[src/rtl/exec_muldiv_stage_if.sv]
// Handshake and writeback bundle between the controller/decode side and the
// iterative multiply/divide execute stage.
interface exec_muldiv_stage_if #(
  parameter int XLEN      = 32,
  parameter int RD_ADDR_W = 5
);
  logic                 flush;
  logic                 stall;
  logic                 in_valid;
  logic                 in_ready;
  logic [2:0]           in_op;
  logic [XLEN-1:0]      in_rs1;
  logic [XLEN-1:0]      in_rs2;
  logic [RD_ADDR_W-1:0] in_rd_addr;
  logic                 busy;
  logic                 out_valid;
  logic                 out_wen;
  logic [RD_ADDR_W-1:0] out_rd_addr;
  logic [XLEN-1:0]      out_wdata;

  // Controller / decode side
  modport master (
    output flush, stall, in_valid, in_op, in_rs1, in_rs2, in_rd_addr,
    input  in_ready, busy, out_valid, out_wen, out_rd_addr, out_wdata
  );

  // Execute-stage side
  modport slave (
    input  flush, stall, in_valid, in_op, in_rs1, in_rs2, in_rd_addr,
    output in_ready, busy, out_valid, out_wen, out_rd_addr, out_wdata
  );
endinterface

[src/rtl/exec_muldiv_stage.sv]
// Iterative RV M-extension execute stage: shift-add multiply and restoring
// divide over XLEN cycles, with optional single-cycle multiply and a one-cycle
// early-out for divide-by-zero and signed overflow.
module exec_muldiv_stage #(
  parameter int XLEN          = 32,
  parameter int RD_ADDR_W     = 5,
  parameter bit MUL_ITERATIVE = 1'b1,
  parameter bit EARLY_OUT     = 1'b1
) (
  input  logic               clk,
  input  logic               rst,
  exec_muldiv_stage_if.slave bus
);

  localparam int              CNT_W   = $clog2(XLEN) + 1;
  localparam logic [XLEN-1:0] MIN_VAL = {1'b1, {(XLEN-1){1'b0}}};

  typedef enum logic [1:0] {ST_IDLE, ST_CALC, ST_DONE} state_t;

  state_t               state_q;
  logic [CNT_W-1:0]     cnt_q;
  logic [2:0]           op_q;
  logic [RD_ADDR_W-1:0] rd_q;
  logic                 neg_a_q;
  logic                 neg_b_q;
  logic [XLEN-1:0]      b_q;       // multiplicand / divisor magnitude
  logic [2*XLEN-1:0]    acc_q;     // mul: {partial, multiplier}; div: low half = dividend/quotient
  logic [XLEN-1:0]      rem_q;     // partial remainder
  logic [XLEN-1:0]      result_q;

  // Sign handling applied once at the end: negate the product/quotient when the
  // operand signs differ, the remainder follows the dividend. A zero divisor
  // forces an all-ones quotient regardless of sign.
  function automatic logic [XLEN-1:0] fix_result(
    input logic [2:0]        op,
    input logic              neg_a,
    input logic              neg_b,
    input logic [2*XLEN-1:0] prod,
    input logic [XLEN-1:0]   quo,
    input logic [XLEN-1:0]   rem,
    input logic              b_zero
  );
    logic [2*XLEN-1:0] p;
    logic [XLEN-1:0]   r;
    p = (neg_a ^ neg_b) ? -prod : prod;
    case (op)
      3'd0:                r = p[XLEN-1:0];
      3'd1, 3'd2, 3'd3:    r = p[2*XLEN-1:XLEN];
      3'd4, 3'd5:          r = b_zero ? '1 : ((neg_a ^ neg_b) ? -quo : quo);
      default:             r = neg_a ? -rem : rem;
    endcase
    return r;
  endfunction

  // Input decode: signedness, magnitudes and the one-cycle completion cases.
  logic              sgn_a_in, sgn_b_in, neg_a_in, neg_b_in;
  logic [XLEN-1:0]   mag_a_in, mag_b_in;
  logic              is_div_in, div_zero_in, div_ovf_in, fast_in;
  logic [2*XLEN-1:0] prod_in;
  logic [XLEN-1:0]   imm_result;
  logic              accept;

  assign bus.in_ready = (state_q == ST_IDLE) && !bus.stall;
  assign accept       = bus.in_valid && bus.in_ready && !bus.flush;

  // Operand preparation for acceptance and the single-cycle result paths.
  // NOTE: every variable gets a default at the top of always_comb so no path can infer a latch.
  always_comb begin
    sgn_a_in = 1'b0;
    sgn_b_in = 1'b0;
    case (bus.in_op)
      3'd1, 3'd4, 3'd6: begin sgn_a_in = 1'b1; sgn_b_in = 1'b1; end
      3'd2:             sgn_a_in = 1'b1;
      default:          ;
    endcase
    neg_a_in    = sgn_a_in && bus.in_rs1[XLEN-1];
    neg_b_in    = sgn_b_in && bus.in_rs2[XLEN-1];
    mag_a_in    = neg_a_in ? -bus.in_rs1 : bus.in_rs1;
    mag_b_in    = neg_b_in ? -bus.in_rs2 : bus.in_rs2;
    is_div_in   = bus.in_op[2];
    div_zero_in = (bus.in_rs2 == '0);
    div_ovf_in  = is_div_in && sgn_a_in && (bus.in_rs1 == MIN_VAL) && (bus.in_rs2 == '1);
    fast_in     = is_div_in ? (EARLY_OUT && (div_zero_in || div_ovf_in)) : !MUL_ITERATIVE;
    prod_in     = MUL_ITERATIVE ? '0 : ((2*XLEN)'(mag_a_in) * (2*XLEN)'(mag_b_in));
    imm_result  = fix_result(bus.in_op, neg_a_in, neg_b_in, prod_in, MIN_VAL,
                             div_zero_in ? mag_a_in : '0, div_zero_in);
  end

  // One iteration step of shift-add multiply and restoring divide.
  logic [XLEN:0]     mul_sum;
  logic [2*XLEN-1:0] mul_acc_d;
  logic [XLEN:0]     rem_sh, rem_diff;
  logic [XLEN-1:0]   div_rem_d, div_quo_d;

  always_comb begin
    mul_sum   = {1'b0, acc_q[2*XLEN-1:XLEN]} + (acc_q[0] ? {1'b0, b_q} : '0);
    mul_acc_d = {mul_sum, acc_q[XLEN-1:1]};
    rem_sh    = {rem_q, acc_q[XLEN-1]};
    rem_diff  = rem_sh - {1'b0, b_q};
    if (!rem_diff[XLEN]) begin
      div_rem_d = rem_diff[XLEN-1:0];
      div_quo_d = {acc_q[XLEN-2:0], 1'b1};
    end else begin
      div_rem_d = rem_sh[XLEN-1:0];
      div_quo_d = {acc_q[XLEN-2:0], 1'b0};
    end
  end

  // Control FSM and datapath registers; flush overrides everything but reset.
  // NOTE: sequential state uses non-blocking assignments so every register samples pre-edge values.
  always_ff @(posedge clk or negedge rst) begin
    if (!rst) begin
      state_q  <= ST_IDLE;
      cnt_q    <= '0;
      op_q     <= '0;
      rd_q     <= '0;
      neg_a_q  <= 1'b0;
      neg_b_q  <= 1'b0;
      b_q      <= '0;
      acc_q    <= '0;
      rem_q    <= '0;
      result_q <= '0;
    end else if (bus.flush) begin
      state_q <= ST_IDLE;
    end else begin
      case (state_q)
        ST_IDLE: begin
          if (accept) begin
            op_q    <= bus.in_op;
            rd_q    <= bus.in_rd_addr;
            neg_a_q <= neg_a_in;
            neg_b_q <= neg_b_in;
            b_q     <= mag_b_in;
            acc_q   <= {{XLEN{1'b0}}, mag_a_in};
            rem_q   <= '0;
            if (fast_in) begin
              result_q <= imm_result;
              state_q  <= ST_DONE;
            end else begin
              cnt_q   <= CNT_W'(XLEN - 1);
              state_q <= ST_CALC;
            end
          end
        end
        ST_CALC: begin
          if (op_q[2]) begin
            acc_q <= {acc_q[2*XLEN-1:XLEN], div_quo_d};
            rem_q <= div_rem_d;
          end else begin
            acc_q <= mul_acc_d;
          end
          if (cnt_q == '0) begin
            result_q <= fix_result(op_q, neg_a_q, neg_b_q, mul_acc_d, div_quo_d,
                                   div_rem_d, b_q == '0);
            state_q  <= ST_DONE;
          end else begin
            cnt_q <= cnt_q - CNT_W'(1);
          end
        end
        ST_DONE: begin
          if (!bus.stall) state_q <= ST_IDLE;
        end
        default: state_q <= ST_IDLE;
      endcase
    end
  end

  assign bus.busy        = (state_q != ST_IDLE);
  assign bus.out_valid   = (state_q == ST_DONE);
  assign bus.out_wen     = bus.out_valid && (rd_q != '0);
  assign bus.out_rd_addr = rd_q;
  assign bus.out_wdata   = result_q;

endmodule

[src/flat_wrapper.sv]
// flat-port wrapper written by rule: the top's interface ports become plain ports
module exec_muldiv_stage_flat 
#(
  parameter int XLEN          = 32,
  parameter int RD_ADDR_W     = 5,
  parameter bit MUL_ITERATIVE = 1'b1,
  parameter bit EARLY_OUT     = 1'b1
)
  (clk, rst, bus_flush, bus_stall, bus_in_valid, bus_in_op, bus_in_rs1, bus_in_rs2, bus_in_rd_addr, bus_in_ready, bus_busy, bus_out_valid, bus_out_wen, bus_out_rd_addr, bus_out_wdata);
  exec_muldiv_stage_if #(.XLEN(XLEN), .RD_ADDR_W(RD_ADDR_W)) bus_i ();
  input  logic clk;
  input  logic rst;
  input wire logic [$bits(bus_i.flush)-1:0] bus_flush;
  input wire logic [$bits(bus_i.stall)-1:0] bus_stall;
  input wire logic [$bits(bus_i.in_valid)-1:0] bus_in_valid;
  input wire logic [$bits(bus_i.in_op)-1:0] bus_in_op;
  input wire logic [$bits(bus_i.in_rs1)-1:0] bus_in_rs1;
  input wire logic [$bits(bus_i.in_rs2)-1:0] bus_in_rs2;
  input wire logic [$bits(bus_i.in_rd_addr)-1:0] bus_in_rd_addr;
  output wire logic [$bits(bus_i.in_ready)-1:0] bus_in_ready;
  output wire logic [$bits(bus_i.busy)-1:0] bus_busy;
  output wire logic [$bits(bus_i.out_valid)-1:0] bus_out_valid;
  output wire logic [$bits(bus_i.out_wen)-1:0] bus_out_wen;
  output wire logic [$bits(bus_i.out_rd_addr)-1:0] bus_out_rd_addr;
  output wire logic [$bits(bus_i.out_wdata)-1:0] bus_out_wdata;
  assign bus_i.flush = bus_flush;
  assign bus_i.stall = bus_stall;
  assign bus_i.in_valid = bus_in_valid;
  assign bus_i.in_op = bus_in_op;
  assign bus_i.in_rs1 = bus_in_rs1;
  assign bus_i.in_rs2 = bus_in_rs2;
  assign bus_i.in_rd_addr = bus_in_rd_addr;
  assign bus_in_ready = bus_i.in_ready;
  assign bus_busy = bus_i.busy;
  assign bus_out_valid = bus_i.out_valid;
  assign bus_out_wen = bus_i.out_wen;
  assign bus_out_rd_addr = bus_i.out_rd_addr;
  assign bus_out_wdata = bus_i.out_wdata;
  exec_muldiv_stage #(.XLEN(XLEN), .RD_ADDR_W(RD_ADDR_W), .MUL_ITERATIVE(MUL_ITERATIVE), .EARLY_OUT(EARLY_OUT)) u_core (.clk(clk), .rst(rst), .bus(bus_i));
endmodule
[config.mk]
export PLATFORM = ihp-sg13g2
export DESIGN_NAME = exec_muldiv_stage_flat
export DESIGN_NICKNAME = d
export VERILOG_FILES = /design/src/rtl/exec_muldiv_stage_if.sv /design/src/rtl/exec_muldiv_stage.sv /design/src/flat_wrapper.sv
export SDC_FILE = /design/constraint.sdc
export NUM_CORES = 1
export LEC_CHECK = 0
export BUFFER_PORTS_ARGS = -buffer_cell sg13g2_buf_2
export CORE_MARGIN = 20
export CORE_UTILIZATION = 60
export CTS_CLUSTER_DIAMETER = 120
export DETAILED_ROUTE_END_ITERATION = 10
export PLACE_DENSITY_LB_ADDON = 0.25
export SYNTH_ARGS = -nofsm -noshare
export SYNTH_HDL_FRONTEND = slang
export SYNTH_SLANG_ARGS = --single-unit
[constraint.sdc]
create_clock -name clk -period 4 [get_ports clk]
set_input_delay 0.6 -clock clk [delete_from_list [all_inputs] [get_ports clk]]
set_output_delay 0.6 -clock clk [all_outputs]
set_load 0.01 [all_outputs]
==> summary.md <==
| Metric | Value |
|---|---|
| Outcome | `finished with violations` |
| Failing checks | `fanout limit` |
| Synthesized area per cell | `11.94 µm²` |
| YS warnings | `1` |
| Gr usage total | `14.60%` |
| Fill cells | `3143` |
| CTS Hold Bufs | `0` |
| CP arrival | `4.06 ns` |
| Io pins | `118` |
| Area of the core | `57950 µm²` |
| Via count | `21940` |
| Worst-Skew Late Latency | `0.39 ns` |
| Clock buffer depth | `3` |
| ANT cells | `0` |
| Global-route wire length before repair | `139.6 mm` |
| Die area | `80420 µm²` |
| CP startpoint | `u_core.acc_q[24]` |
| Initial antenna violation count | `0` |
| Iteration-0 DRC Markers | `1859` |
| Worst flop-to-flop path endpoint | `u_core.bus.out_wdata[31]` |
| Clock sink count | `178` |
| WS Path Type | `flip-flop to flip-flop` |
| Tapcell Cnt | `0` |
| Initial core utilization | `61.43%` |
| Worst setup endpoint | `u_core.bus.out_wdata[31]` |
| Pins Over Slew Limit | `0` |
| Worst relative slew slack | `63.11%` |
| H-tree depth | `5` |
| Tmin final | `3.789 ns` |
| Post-Synthesis Cells | `2982` |
| Vias in the first global route | `20450` |
| Avg WL per Cell | `29.67 µm` |
| Critical path launch point type | `flip-flop` |
| CP Max Fanout | `7` |
| Sw frac | `33.74%` |
| FF+latch count, synth | `178` |
| Yosys cell types | `36` |
| Yosys top cell by area | `dfrbpq_1` |
| Post-Syn Nets | `3059` |
| Num CTS Buffers | `49` |
| Buffers added on ports | `117` |
| Multi-input logic area | `22980 µm²` |
| Max-fanout violation count | `1` |
| Reg clk slew, reported paths | `0.03 ns` |
| ANT nets after route | `0` |
| Largest net degree at the start of global routing | `17` |
| Share of the synthesized area in the top cell type | `24.50%` |
| Worst reg2reg setup slack | `0.21 ns` |
| Power Total | `0.007418 W` |
| Die X | `283.6 µm` |
| Proportion of layout cells with a drive suffix above 1 | `6.536%` |
| Worst Hold Class | `flip-flop to flip-flop` |
| Die Y | `283.6 µm` |
| Post-Route Utilization | `64.74%` |
| Dpl cell area | `35840 µm²` |
| Row count | `63` |
| Prevailing post-synth register cell | `dfrbpq_1` |
| Global route overflow | `0` |
| Worst reg2reg path startpoint | `u_core.acc_q[24]` |
| Vias per cell | `7.063` |
| Final Wtd Congestion | `0.5789` |
| Area delta synth->final | `5.393%` |
| Max Cap Viol | `0` |
| Final Hold Vio Count | `0` |
| Internal Dissipation | `0.004914 W` |
| PD cells | `197.7 nW/µm²` |
| Element type at the critical path end | `flip-flop` |
| Leak Pwr | `1456 nW` |
| Proportion of power drawn by combinational gates | `35.0%` |
| Main area contributors after synthesis | `dfrbpq_1 24%, o21ai_1 9.4%, xnor2_1 7.8%, nand2_1 7.5%, buf_1 6.0%` |
| Post-route cell area | `37520 µm²` |
| Crit share post-route | `94.72%` |
| DRC errors left | `0` |
| Post-Syn Area | `35600 µm²` |
| DP HPWL | `75.36 mm` |
| Net switching power | `0.002503 W` |
| Clock Skew | `0.005235 ns` |
| Worst-Margin Slew | `0.9251 ns` |
| Pre-antenna DRT Iters | `5` |
| Register share of total power | `40.3%` |
| Req. time, crit path | `4.27 ns` |
| Final wirelength | `92.16 mm` |
| CTS tree | `built` |
| Clock power share | `24.7%` |
| Setup_tns | `0 ns` |
| Sequential Area | `8720 µm²` |
| Maximum clock frequency | `0.2639 GHz` |
| Clk Tree Root Cell | `buf_8` |
| Final Net Count | `3171` |
| Worst r2r path cells | `19` |
| Final setup viols | `0` |
| Worst IR Drop VDD | `4.573 mV` |
| Seq/Total Area, Yosys | `24.50%` |
-- Yosys cell counts (69+ instances only) --
cell type	number
xnor2_1	192
o21ai_1	370
nand2_1	367
nor3_1	87
inv_1	121
buf_1	294
nor2_1	223
nand3_1	90
a221oi_1	69
xor2_1	98
dfrbpq_1	178
nand2b_1	92
a21oi_1	198
buf_2	77
-- logic make-up (layout without fill, tap and decap cells) --
group	Yosys count	in the layout	share of synthesized area [%]
AO/OA/AOI/OAI	757	757	21.31
XOR/XNOR	290	290	11.83
buffers and inverters	518	642	11.00
flip-flops	178	178	24.50
multiplexers	33	33	1.682
AND/OR/NAND/NOR	1206	1206	29.68
-- state kept, by name, summed over array words and instances (netlist names) --
register / flops
u_core.acc_q: 64
u_core.b_q: 32
u_core.bus.out_wdata: 32
u_core.rem_q: 32
u_core.cnt_q: 6
u_core.bus.out_rd_addr: 5
u_core.op_q: 3
u_core.state_q: 2
u_core.neg_a_q: 1
u_core.neg_b_q: 1
-- layout by cell type, fill, tap and decap left out, drive strengths merged, types with 63 or more instances in the layout --
cell type  synthesis  layout
xor2              98      98
xnor2            192     192
nand2            368     368
and2              63      63
o21ai            370     370
nor2             226     226
nor3              93      93
a21oi            200     200
a21o              66      66
nand3             90      90
inv              121     135
a221oi            69      69
nand2b            92      92
dfrbpq           178     178
buf              397     507
-- repair_timing --
| action | in CTS | in global routing |
|---|---|---|
| setup buffers | 0 | 10 |
| endpoints found under the setup margin | 0 | 7 |
| endpoints found under the hold margin | 0 | 0 |
| gates resized for setup | 0 | 2 |
-- area by class of cell --
type                       instances  area share (%)
clock buffer                      49           4.009
clock inverter                    14          0.2031
inverter                         121           1.755
multi-input combinational       2286           61.25
sequential                       178           23.24
timing repair buffer             458           9.542
-- power groups by stage --
stage	registers [W]	clock network, W	logic (W)
floorplan	0.00280	0	0.00204
CTS	0.00298	0.00184	0.00252
finish	0.00299	0.00183	0.00260
detailed placement	0.00300	0	0.00250
global placement	0.00299	0	0.00243
global route	0.00301	0.00191	0.00281
-- worst min path at each step --
stage | from | end | slack, ns | cells after the start
finish | u_core.bus.out_wdata[4] | u_core.bus.out_wdata[4] | 0.28 | 2
global route | u_core.bus.out_wdata[4] | u_core.bus.out_wdata[4] | 0.30 | 2
CTS | u_core.acc_q[60] | u_core.acc_q[60] | 0.28 | 2
detailed placement | u_core.acc_q[60] | u_core.acc_q[60] | 0.28 | 2
global placement | u_core.acc_q[57] | u_core.acc_q[57] | 0.28 | 2
floorplan | u_core.cnt_q[5] | u_core.cnt_q[5] | 0.26 | 1
-- per-layer routing --
metal | GRT usage, % | vias to the layer above | routed length [µm]
Metal1 | - | 10390 | -
Metal2 | 34.96 | 10260 | 42270
Metal3 | 23.25 | 1260 | 41260
Metal4 | 1.466 | 25 | 8418
Metal5 | 0.06398 | - | 218
-- per-stage QoR --
step                hold slack, ns  cells  worst slack [ns]
floorplan                   0.2650   2982            0.8082
global placement            0.2752   3033            0.1923
detailed placement          0.2759   3033           0.06339
CTS                         0.2835   3096            0.2154
global route                0.3033   3106          -0.01941
finish                      0.2834   3106            0.2111
-- worst max-delay path, stage by stage (launching register included) --
cell      delay (ns)
dfrbpq_1        0.26
nor4_1          0.28
nand4_1         0.24
nor3_2          0.21
nand3_1         0.27
nor4_2          0.21
nand4_1         0.23
nor4_2          0.26
nand4_1         0.15
a221oi_1        0.14
buf_2           0.17
a21oi_2         0.09
or4_1           0.22
or3_1           0.16
nor3_2          0.11
nand3_1         0.17
o21ai_1         0.16
nand4_1         0.14
buf_2           0.10
a21o_1          0.10
Power figures use the tool's default switching activity.
